### config.mk
export PLATFORM = asap7
export DESIGN_NAME = qam_demod_mix
export DESIGN_NICKNAME = d
export VERILOG_FILES = /design/src/rtl/qam_demod_mix_pkg.sv /design/src/rtl/qam_demod_acc.sv /design/src/rtl/qam_demod_mix.sv
export SDC_FILE = /design/constraint.sdc
export NUM_CORES = 1
export LEC_CHECK = 0
export BUFFER_PORTS_ARGS = -buffer_cell BUFx2_ASAP7_75t_R
export CAP_MARGIN = 10
export CELL_PAD_IN_SITES_DETAIL_PLACEMENT = 2
export CELL_PAD_IN_SITES_GLOBAL_PLACEMENT = 2
export CORE_MARGIN = 3
export CORE_UTILIZATION = 46
export CORNER = BC
export CTS_CLUSTER_DIAMETER = 20
export DETAILED_ROUTE_END_ITERATION = 7
export GPL_TIMING_DRIVEN = 0
export PLACE_DENSITY_LB_ADDON = 0.1
export SLEW_MARGIN = 20
export SYNTH_ARGS = -nofsm -noshare
export SYNTH_HDL_FRONTEND = slang
export SYNTH_SLANG_ARGS = --single-unit
### constraint.sdc
# times in ps, capacitances in fF
create_clock -name axi_clk -period 1320 [get_ports axi_clk]
set_clock_uncertainty 20 [all_clocks]
set_input_delay 66 -clock axi_clk [delete_from_list [all_inputs] [get_ports axi_clk]]
set_output_delay 66 -clock axi_clk [all_outputs]
set_load 5 [all_outputs]
### src/rtl/qam_demod_mix_pkg.sv
// rtl/qam_demod_mix_pkg.sv - shared widths, demod defaults and FSM state type
package parameter_def;

  localparam int QAM_WIDTH     = 12;
  localparam int CARRIER_WIDTH = 8;
  localparam int FILTER_WIDTH  = 10;
  localparam int DEMOD_SPS     = 16;
  localparam int DEMOD_SHIFT   = 9;

  typedef enum logic [1:0] {IDLE, ARM, RUN} demod_state_t;

endpackage

### src/rtl/qam_demod_acc.sv
// rtl/qam_demod_acc.sv - integrate-and-dump with floor shift and clamp for one branch
module qam_demod_acc
  import parameter_def::*;
#(
  parameter int P_W   = QAM_WIDTH + CARRIER_WIDTH,
  parameter int ACC_W = QAM_WIDTH + CARRIER_WIDTH + $clog2(DEMOD_SPS),
  parameter int OUT_W = FILTER_WIDTH,
  parameter int SHIFT = DEMOD_SHIFT
) (
  input  logic                    clk,
  input  logic                    rst,
  input  logic                    clear,
  input  logic                    in_valid,
  input  logic                    first,
  input  logic                    last,
  input  logic signed [P_W-1:0]   prod,
  output logic signed [OUT_W-1:0] result,
  output logic                    clamp
);

  localparam logic signed [ACC_W-1:0] LIM_HI = ACC_W'((1 << (OUT_W - 1)) - 1);
  localparam logic signed [ACC_W-1:0] LIM_LO = ~LIM_HI;

  logic signed [ACC_W-1:0] acc;
  logic signed [ACC_W-1:0] prod_ext;
  logic signed [ACC_W-1:0] sum;
  logic signed [ACC_W-1:0] shifted;
  logic                    hi;
  logic                    lo;

  always_comb begin
    prod_ext = {{(ACC_W - P_W){prod[P_W-1]}}, prod};
    sum      = first ? prod_ext : acc + prod_ext;
    shifted  = sum >>> SHIFT;
    hi       = shifted > LIM_HI;
    lo       = shifted < LIM_LO;
    clamp    = in_valid & last & (hi | lo);
  end

  // a symbol-completing sample is still dumped even while the partial-symbol clear is active
  always_ff @(posedge clk or posedge rst) begin
    if (rst) begin
      acc    <= '0;
      result <= '0;
    end else if (in_valid) begin
      acc <= clear ? '0 : sum;
      if (last) begin
        result <= hi ? LIM_HI[OUT_W-1:0] : (lo ? LIM_LO[OUT_W-1:0] : shifted[OUT_W-1:0]);
      end
    end else if (clear) begin
      acc <= '0;
    end
  end

endmodule

### src/rtl/qam_demod_mix.sv
// rtl/qam_demod_mix.sv - coherent QAM-16 mixer, symbol integrator and dump control
module qam_demod_mix
  import parameter_def::*;
#(
  parameter int QAM_W = QAM_WIDTH,
  parameter int CAR_W = CARRIER_WIDTH,
  parameter int OUT_W = FILTER_WIDTH,
  parameter int SPS   = DEMOD_SPS,
  parameter int SHIFT = DEMOD_SHIFT
) (
  input  logic                    axi_clk,
  input  logic                    axi_rst,
  input  logic signed [QAM_W-1:0] qam_data,
  input  logic                    qam_valid,
  input  logic signed [CAR_W-1:0] cor_sin,
  input  logic signed [CAR_W-1:0] cor_cos,
  input  logic                    cor_zero,
  output logic signed [OUT_W-1:0] demod_i,
  output logic signed [OUT_W-1:0] demod_q,
  output logic                    demod_valid,
  output logic                    demod_sat
);

  localparam int P_W   = QAM_W + CAR_W;
  localparam int CNT_W = $clog2(SPS);
  localparam int ACC_W = P_W + CNT_W;

  demod_state_t state, state_next;
  logic accept, flush, kill;
  logic [CNT_W-1:0] cnt;

  logic signed [QAM_W-1:0] data_r;
  logic signed [CAR_W-1:0] cos_r, sin_r;
  logic v1, first1, last1;

  logic signed [P_W-1:0] ext_d, ext_c, ext_s, mul_i, mul_q;
  logic signed [P_W-1:0] prod_i, prod_q;
  logic v2, first2, last2;

  logic acc_valid, clamp_i, clamp_q;

  always_ff @(posedge axi_clk or posedge axi_rst) begin
    if (axi_rst) state <= IDLE;
    else         state <= state_next;
  end

  always_comb begin
    state_next = state;
    accept     = 1'b0;
    flush      = 1'b0;
    case (state)
      IDLE: if (qam_valid) state_next = ARM;
      ARM: begin
        if (!qam_valid) begin
          state_next = IDLE;
        end else if (cor_zero) begin
          state_next = RUN;
          accept     = 1'b1;
        end
      end
      RUN: begin
        if (qam_valid) begin
          accept = 1'b1;
        end else begin
          flush      = 1'b1;
          state_next = IDLE;
        end
      end
      default: state_next = IDLE;
    endcase
  end

  // a nonzero count at the drop means the newest in-flight samples belong to a partial symbol
  assign kill = flush & (cnt != '0);

  always_ff @(posedge axi_clk or posedge axi_rst) begin
    if (axi_rst) begin
      cnt    <= '0;
      v1     <= 1'b0;
      first1 <= 1'b0;
      last1  <= 1'b0;
      data_r <= '0;
      cos_r  <= '0;
      sin_r  <= '0;
    end else begin
      v1 <= accept;
      if (flush) cnt <= '0;
      else if (accept) cnt <= cnt + 1'b1;
      if (accept) begin
        data_r <= qam_data;
        cos_r  <= cor_cos;
        sin_r  <= cor_sin;
        first1 <= (cnt == '0);
        last1  <= (cnt == CNT_W'(SPS - 1));
      end
    end
  end

  always_comb begin
    ext_d = {{CAR_W{data_r[QAM_W-1]}}, data_r};
    ext_c = {{QAM_W{cos_r[CAR_W-1]}}, cos_r};
    ext_s = {{QAM_W{sin_r[CAR_W-1]}}, sin_r};
    mul_i = ext_d * ext_c;
    mul_q = ext_d * ext_s;
  end

  always_ff @(posedge axi_clk or posedge axi_rst) begin
    if (axi_rst) begin
      v2     <= 1'b0;
      first2 <= 1'b0;
      last2  <= 1'b0;
      prod_i <= '0;
      prod_q <= '0;
    end else begin
      v2 <= v1 & ~kill;
      if (v1) begin
        prod_i <= mul_i;
        prod_q <= -mul_q;
        first2 <= first1;
        last2  <= last1;
      end
    end
  end

  assign acc_valid = v2 & (~kill | last2);

  qam_demod_acc #(.P_W(P_W), .ACC_W(ACC_W), .OUT_W(OUT_W), .SHIFT(SHIFT)) u_acc_i (
    .clk(axi_clk), .rst(axi_rst), .clear(kill), .in_valid(acc_valid),
    .first(first2), .last(last2), .prod(prod_i), .result(demod_i), .clamp(clamp_i)
  );

  qam_demod_acc #(.P_W(P_W), .ACC_W(ACC_W), .OUT_W(OUT_W), .SHIFT(SHIFT)) u_acc_q (
    .clk(axi_clk), .rst(axi_rst), .clear(kill), .in_valid(acc_valid),
    .first(first2), .last(last2), .prod(prod_q), .result(demod_q), .clamp(clamp_q)
  );

  always_ff @(posedge axi_clk or posedge axi_rst) begin
    if (axi_rst) begin
      demod_valid <= 1'b0;
      demod_sat   <= 1'b0;
    end else begin
      demod_valid <= acc_valid & last2;
      demod_sat   <= demod_sat | clamp_i | clamp_q;
    end
  end

endmodule

==> reports/summary.md, run 1 <==
The run gives 0 as the total grt overflow. The final hold violation count is 0. The synthesized instance count is 2182, and the maximum root-to-sink buffer count is 2. The detailed-route wire length per cell is 2.661 um, and the max-slew violation total from the final report is 0. The floorplan step set the die height to 30.24 um.

The area growth from synthesis to layout is 9.518%. The tools report the buffer cell driving the clock tree root as BUFx8. The run gives 5.518 mm as the sum of net half-perimeters after detailed placement. Synthesis inferred 149 register bits. The number of global-route vias before repair came out at 19323.

The signal on the critical path passes through BUFx2 -> BUFx2 -> AND2x2 -> FAx1 -> INVx1 -> FAx1 -> INVx1 -> FAx1 -> INVx1 -> FAx1 -> OA211x2 -> AO21x1 -> OA222x2 -> OR4x1 -> OA21x2 -> OA21x2 -> MAJx2 -> OR4x1 -> INVx1 -> OR3x1. Clock-pin slew was measured on the worst setup and hold paths at 12 ps. The routed layout has 19414 vias. The finished cells cover 295.9 um^2. The initialized floorplan defines 88 standard-cell rows. The net count reported at finish came out at 2607. Counting the fill cells in the layout gives 3972.

Of all nets on the critical path, the largest fanout is 10. Classification of the worst setup path: flip-flop to flip-flop. The count of endpoints failing setup in the final report was 0. Setup repair after global routing left no endpoint under its margin.

The die covers 914.2 um^2. The die width came out at 30.24 um. The logs give 429 for the count of routing violations after the opening detailed-route iteration and 149 for the clock sink total. The detailed-route DRC error count was 0; the total routing resource utilization after global routing was 0.09164.

At the placement stage, the worst setup path has a slack of 694.2 ps. The slowest library cell on the worst path is FAx1. The arrival time at the worst endpoint came out at 655 ps.

The detail route stage leaves a number of antenna-violating nets equal to 0. The tightest min-delay check is of the input port to asynchronous set/reset pin type. The worst slew slack as a fraction of its limit was 0.6211.

The final clock period utilization by the worst path is 0.4763, and the max-cap violation count is 0. The run gives 1 as the number of warnings reported in the yosys synthesis log. Using the TritonRoute via totals, the vias-per-cell ratio works out to 7.407. The stage delay of the slowest cell on the critical path is 87 ps. The worst setup path is captured at a flip-flop. The largest net degree at the start of global routing is 42. The final period demand of the worst path works out to 628.7 ps. STA classifies the critical path startpoint as a flip-flop.

The most common cell in the synthesized netlist is INVx1. The run finished with clean final reports. Each instance of the synthesized netlist takes up on average 0.1238 um^2. In this design, the largest share of critical-path delay is due to adder cells. In the post-synthesis netlist, the biggest area contributors are DFFASRHQNx1 (21%), FAx1 (11%), XNOR2x2 (7.8%). The congestion estimate from routability-driven global placement came to 0.5811. The sequential fraction of the synthesis area is 0.2090, and the H-tree depth is 4. The proportion of netlist area held by the largest area contributor came out at 0.2090.

Clock latency on the worst-skew pair, taken at its later pin, is 65 ps. For the count of cell types in the netlist, the log shows 52. The first detailed-routing pass took 4 iterations.

The repair_antennas step left the layout with diodes totalling 0. 54 I/O pins were placed. The fraction of registers with async set/reset was 1.000; the number of input and output port buffers inserted was 52.

Counting the buffers created by CTS gives 17. The commonest cells after synthesis are INVx1 (306), NOR2x1 (172), DFFASRHQNx1 (149), FAx1 (142), XNOR2x2 (132). The instance area at placement is 286.6 um^2, and the slew at the pin closest to its max-slew limit is 121.2 ps. After floorplanning, the core was sized to cover 574.8 um^2. The number of setup buffers added after CTS is 0. Flop-to-flop setup slack: 691 ps. For the worst setup path, the data required time is 1346 ps. Derived from the worst setup path, the maximum achievable clock frequency is 1591 MHz. The worst-case setup margin in the final layout came out at 691.3 ps. For the final routed database, the setup TNS stands at 0 ps. The tightest hold path in the finished design has a slack of 6.522 ps. The leading area contributor after synthesis is DFFASRHQNx1. In the synthesized netlist the dominant register cell turns out to be DFFASRHQNx1.

The final layout contains routed wiring with a total length of 6.974 mm. The share of final-layout standard cells stronger than drive strength 1 was 0.3902; the first-pass GRT wire length was 10.80 mm. Together, buffers and inverters on the worst path number 6.

For the initial core utilization, the log shows 0.4701. TritonCTS built the clock tree. The synthesized netlist occupies a cell area of 270.2 um^2.
timing repair:
action / CTS / global route
resized for setup: 0 / 0
hold buffers: 29 / 0
hold endpoints to repair: 60 / 0
metal layers:
metal	vias up	GRT usage	routed length (um)
M4	54	0.01825	398
M1	7084	-	-
M3	673	0.2127	3899
M6	0	0	0
M5	0	0.01256	75
M2	11603	0.1936	2601
M7	-	0	0
layout by cell type, fill, tap and decap left out, drive strengths merged, types with 40 or more instances in the layout:
master / count
OA21: 114
MAJ: 40
AO21: 126
DFFASRHQN: 149
AND3: 43
NOR2: 172
BUF: 264
XNOR2: 133
OR2: 116
OR3: 44
AND2: 127
XOR2: 72
INV: 316
NAND2: 134
TIEHI: 149
FA: 142
OA211: 42
tightest hold or removal path: stages:
cell	delay [ps]
BUFx2	10
BUFx2	13
INVx3	24
metrics by stage:
| step | cells | utilization |
|---|---|---|
| CTS | 2621 | 0.5148 |
| detailed placement | 2561 | 0.4986 |
| finish | 2621 | 0.5148 |
| global placement | 2558 | 0.4969 |
| global route | 2621 | 0.5148 |
| floorplan | 2330 | - |
state kept, by name, summed over array words and instances (netlist names), 2 cells and up:
name / cells
u_acc_i.acc: 24
u_acc_q.acc: 24
cnt: 4
u_acc_q.result: 10
data_r: 12
sin_r: 8
state: 2
prod_q: 19
cos_r: 8
prod_i: 20
u_acc_i.result: 10
area by class of cell:
class / instances / area (um^2) / share of cell area
buffer: 158 / 12.90 / 0.04360
tie: 149 / 6.517 / 0.02202
multi-input combinational: 1566 / 187.3 / 0.6329
tap: 176 / 5.132 / 0.01734
sequential: 149 / 56.48 / 0.1909
clock inverter: 9 / 1.021 / 0.003449
timing repair buffer: 84 / 6.867 / 0.02321
inverter: 308 / 13.53 / 0.04572
clock buffer: 22 / 6.197 / 0.02094
path summary, 6_finish.rpt:
kind                                                from                       endpoint  cells after the start
max in group asynchronous                        axi_rst          prod_i[9]$_DFFE_PP0P_                      5
setup / recovery                   data_r[1]$_DFFE_PP0P_         prod_i[18]$_DFFE_PP0P_                     20
setup reg to reg                   data_r[1]$_DFFE_PP0P_         prod_i[18]$_DFFE_PP0P_                     20
min in group axi_clk                            cor_zero           state[0]$_DFFE_PP0P_                      3
hold reg to reg            u_acc_q.result[7]$_DFFE_PP0P_  u_acc_q.result[7]$_DFFE_PP0P_                      1
hold / removal                                   axi_rst          data_r[6]$_DFFE_PP0P_                      3
cell families after synthesis:
family	synth area share
compound gates	0.2022
other cells	0.0001619
simple gates	0.2417
buf+inv	0.09772
xor+xnor	0.1224
flops	0.2090
fa+ha+maj	0.1267
Power of run 1 is left out: the tool's default activity adds up to more than one toggle a clock period on the data nets, which glitch-free logic cannot reach.
==> inputs of run 2 (changes only) <==
--- a/config.mk
+++ b/config.mk
@@ -10,7 +10,7 @@
 export CELL_PAD_IN_SITES_DETAIL_PLACEMENT = 2
 export CELL_PAD_IN_SITES_GLOBAL_PLACEMENT = 2
 export CORE_MARGIN = 3
-export CORE_UTILIZATION = 46
+export CORE_UTILIZATION = 39
 export CORNER = BC
 export CTS_CLUSTER_DIAMETER = 20
 export DETAILED_ROUTE_END_ITERATION = 7
==> constraint.sdc (replaced) <==
# times in ps, capacitances in fF
create_clock -name axi_clk -period 570 [get_ports axi_clk]
set_clock_uncertainty 20 [all_clocks]
set_input_delay 28.5 -clock axi_clk [delete_from_list [all_inputs] [get_ports axi_clk]]
set_output_delay 28.5 -clock axi_clk [all_outputs]
set_load 5 [all_outputs]
==> run 2 against run 1 <==
Compared with the run above: die area grew 14%; critical endpoint unchanged; count of clock-buffer cells in the layout is 1 lower; critical path depth unchanged; via count rose by 3.4%; core utilization is 6.2 points lower; setup slack worse by 680 ps; final cell count is 7.7% higher; routed wire length rose by 7.1%; sequential share of layout area decreased by 0.81 points.
==> reports/summary.md, run 2 (synthesis gave the netlist of run 1 again) <==
For the maximum achievable frequency, the log shows 1787 MHz. The worst setup path is captured at a flip-flop. The share of final-layout standard cells stronger than drive strength 1 works out to 0.4228. For the detailed-route DRC error count, the log shows 0.

The pre-antenna-repair detailed-routing pass consisted of 4 iterations. The library cell used most frequently in the layout, excluding fill and tap cells, is INVx1. The run finished with clean final reports. The H-tree was split into 4 levels. The tools report the count of non-filler cells in the finished layout as 2824.

The largest net degree at the start of global routing is 41. The floorplan has 96 rows. The routed design has 7.471 mm of wire. From bottom edge to top edge, the die measures 32.32 um.

The slowest library cell on the worst path was DFFASRHQNx1. The die covers 1045 um^2. The logs give 0.5421 for the worst slew slack as a fraction of its limit and 2626 for the number of placed cells counting well taps.

After clock tree synthesis, the clock-pin slew on the worst setup and hold paths is 15 ps. The number of input and output port buffers inserted is 52. Classification of the worst setup path: flip-flop to flip-flop.

The number of global-route vias before repair was 20076; the maximum root-to-sink buffer count was 2. The first global-routing pass estimated 11.38 mm of wire. The slew at the pin closest to its max-slew limit is 146.5 ps. Setup violations remaining at the end of the flow were counted as 0. The run gives 2744 as the net count reported at finish. The biggest fanout along the worst timing path was 10; the number of vias in the routed layout was 20067.

In this run the remaining antenna-violating nets after routing total 0. The tool flagged a number of max-cap violations equal to 0. The number of inserted filler cells in the final layout came out at 4565. In this run, the number of DRC markers left after iteration 0 of detailed routing was 350.

For the max-slew violation total from the final report, the log shows 0. Using the TritonRoute via totals, the vias-per-cell ratio works out to 7.106. Arrival time at the worst endpoint: 587 ps.

Among cell families on the critical path, the largest total delay comes from adder cells. For the clock insertion delay at the later pin of the skew report, the log shows 67 ps. Global routing finished with a remaining overflow of 0.

The top cell types in the final layout, fill and taps aside, are INVx1 (305), BUFx2 (284), NOR2x1 (172), DFFASRHQNx1 (149), TIEHIx1 (149). For this design the top-level I/O count stands at 54. The path category of the worst min-delay check is input port to flip-flop. TritonCTS built the clock tree.

The number of buffers and inverters on the critical path is 5. STA puts the critical path data required time at 598 ps. Traced cell by cell, the critical path runs through BUFx3 -> BUFx3 -> OR4x1 -> INVx1 -> FAx1 -> XOR2x2 -> FAx1 -> OR4x1 -> INVx1 -> FAx1 -> MAJx2 -> OA221x2 -> OA222x2 -> OR4x1 -> OA21x2 -> OA21x2 -> MAJx2 -> OR4x1 -> INVx1 -> OR3x1.

The core region is 681.6 um^2. The final hold violation count is 0. The initial core utilization was 0.3964; the final clock period utilization by the worst path was 0.9818. The largest single stage delay on the critical path is 43 ps.

The cell repeated most along the worst path is OR4x1. The clock buffer count from CTS is 17. The HPWL after detailed placement is 5.702 mm. For the combined flip-flop and latch cell area, the log shows 56.48 um^2. The combined area of the multi-input logic cells was 187.3 um^2; the final period demand of the worst path was 559.6 ps. The die width came out at 32.32 um. Setup repair after global routing could not meet its margin everywhere. Counting every sink on the clock net gives 149. The detailed-route wire length per cell was 2.646 um. The largest registers in the layout are u_acc_i.acc: 24 flops, u_acc_q.acc: 24 flops, prod_i: 20 flops. The buffer cell driving the clock tree root was BUFx8. The worst setup path is launched from a flip-flop.

The layout-stage area growth over the synthesis result is 14.34%, and the final weighted congestion of routability-driven global placement is 0.5697. The tools report the final antenna diode count as 0. The run gives 0.08624 as the total routing resource utilization after global routing.
[run 2: cell count changes in the layout (fill, tap and decap cells not counted), sizes merged]
cell,previous run,this run
BUF,264,400
CKINVDC,1,3
[run 2: per-layer routing]
layer | up-vias | routed length, um | track usage
M4 | 52 | 350 | 0.01688
M3 | 589 | 4197 | 0.2030
M2 | 12068 | 2853 | 0.1816
M5 | 0 | 70 | 0.009753
M1 | 7358 | - | -
M7 | - | 0 | 0
M6 | 0 | 0 | 0
[run 2: timing repair]
action                                  4_1_cts  5_1_grt
pin swaps                                    15       17
endpoints found under the setup margin       13        9
endpoints found under the hold margin        81        0
resized for setup                             1       13
hold buffers                                133        0
setup buffers                                24       13
[run 2: stage by stage]
step | setup WS, ps | hold WS (ps) | instance area, um^2 | TNS, ps | util
6_report | 10.35 | 5.791 | 309.0 | 0 | 0.4533
5_1_grt | -7.105 | 2.384 | 309.0 | -7.105 | 0.4533
4_1_cts | -6.306 | 0.3773 | 307.6 | -6.306 | 0.4513
3_5_place_dp | -53.70 | 18.69 | 288.5 | -183.3 | 0.4233
3_3_place_gp | -47.74 | 18.07 | 287.5 | -144.7 | 0.4218
2_1_floorplan | 1.344 | 13.38 | 276.7 | 0 | -
[run 2: cell type report]
class | instances | area share
multi-input combinational | 1566 | 0.6062
sequential | 149 | 0.1828
timing repair buffer | 225 | 0.05724
inverter | 308 | 0.04379
buffer | 154 | 0.04167
tap | 241 | 0.02275
tie | 149 | 0.02109
clock buffer | 21 | 0.01897
clock inverter | 11 | 0.005521
[run 2: path summary, 6_finish.rpt]
kind,to,start,depth (start not counted),slack (ps)
min in group asynchronous,v1$_DFF_PP0_,axi_rst,7,9
setup reg to reg,prod_i[18]$_DFFE_PP0P_,data_r[1]$_DFFE_PP0P_,20,10
hold reg to reg,u_acc_q.result[6]$_DFFE_PP0P_,u_acc_q.result[6]$_DFFE_PP0P_,1,19
setup / recovery,prod_i[18]$_DFFE_PP0P_,data_r[1]$_DFFE_PP0P_,20,10
max in group asynchronous,u_acc_i.acc[11]$_DFFE_PP0P_,axi_rst,8,443
hold / removal,cos_r[7]$_DFFE_PP0P_,qam_valid,5,6
[run 2: worst register-to-register path, delay by kind of cell (launching register included)]
family	cells	stage delay, ps
XOR/XNOR	1	33
adder cells (fa/ha/maj)	5	151
buffers and inverters	5	81
flip-flops	1	43
AND/OR/NAND/NOR	5	132
AO/OA/AOI/OAI	4	85
Power of run 2 is left out for the same reason.
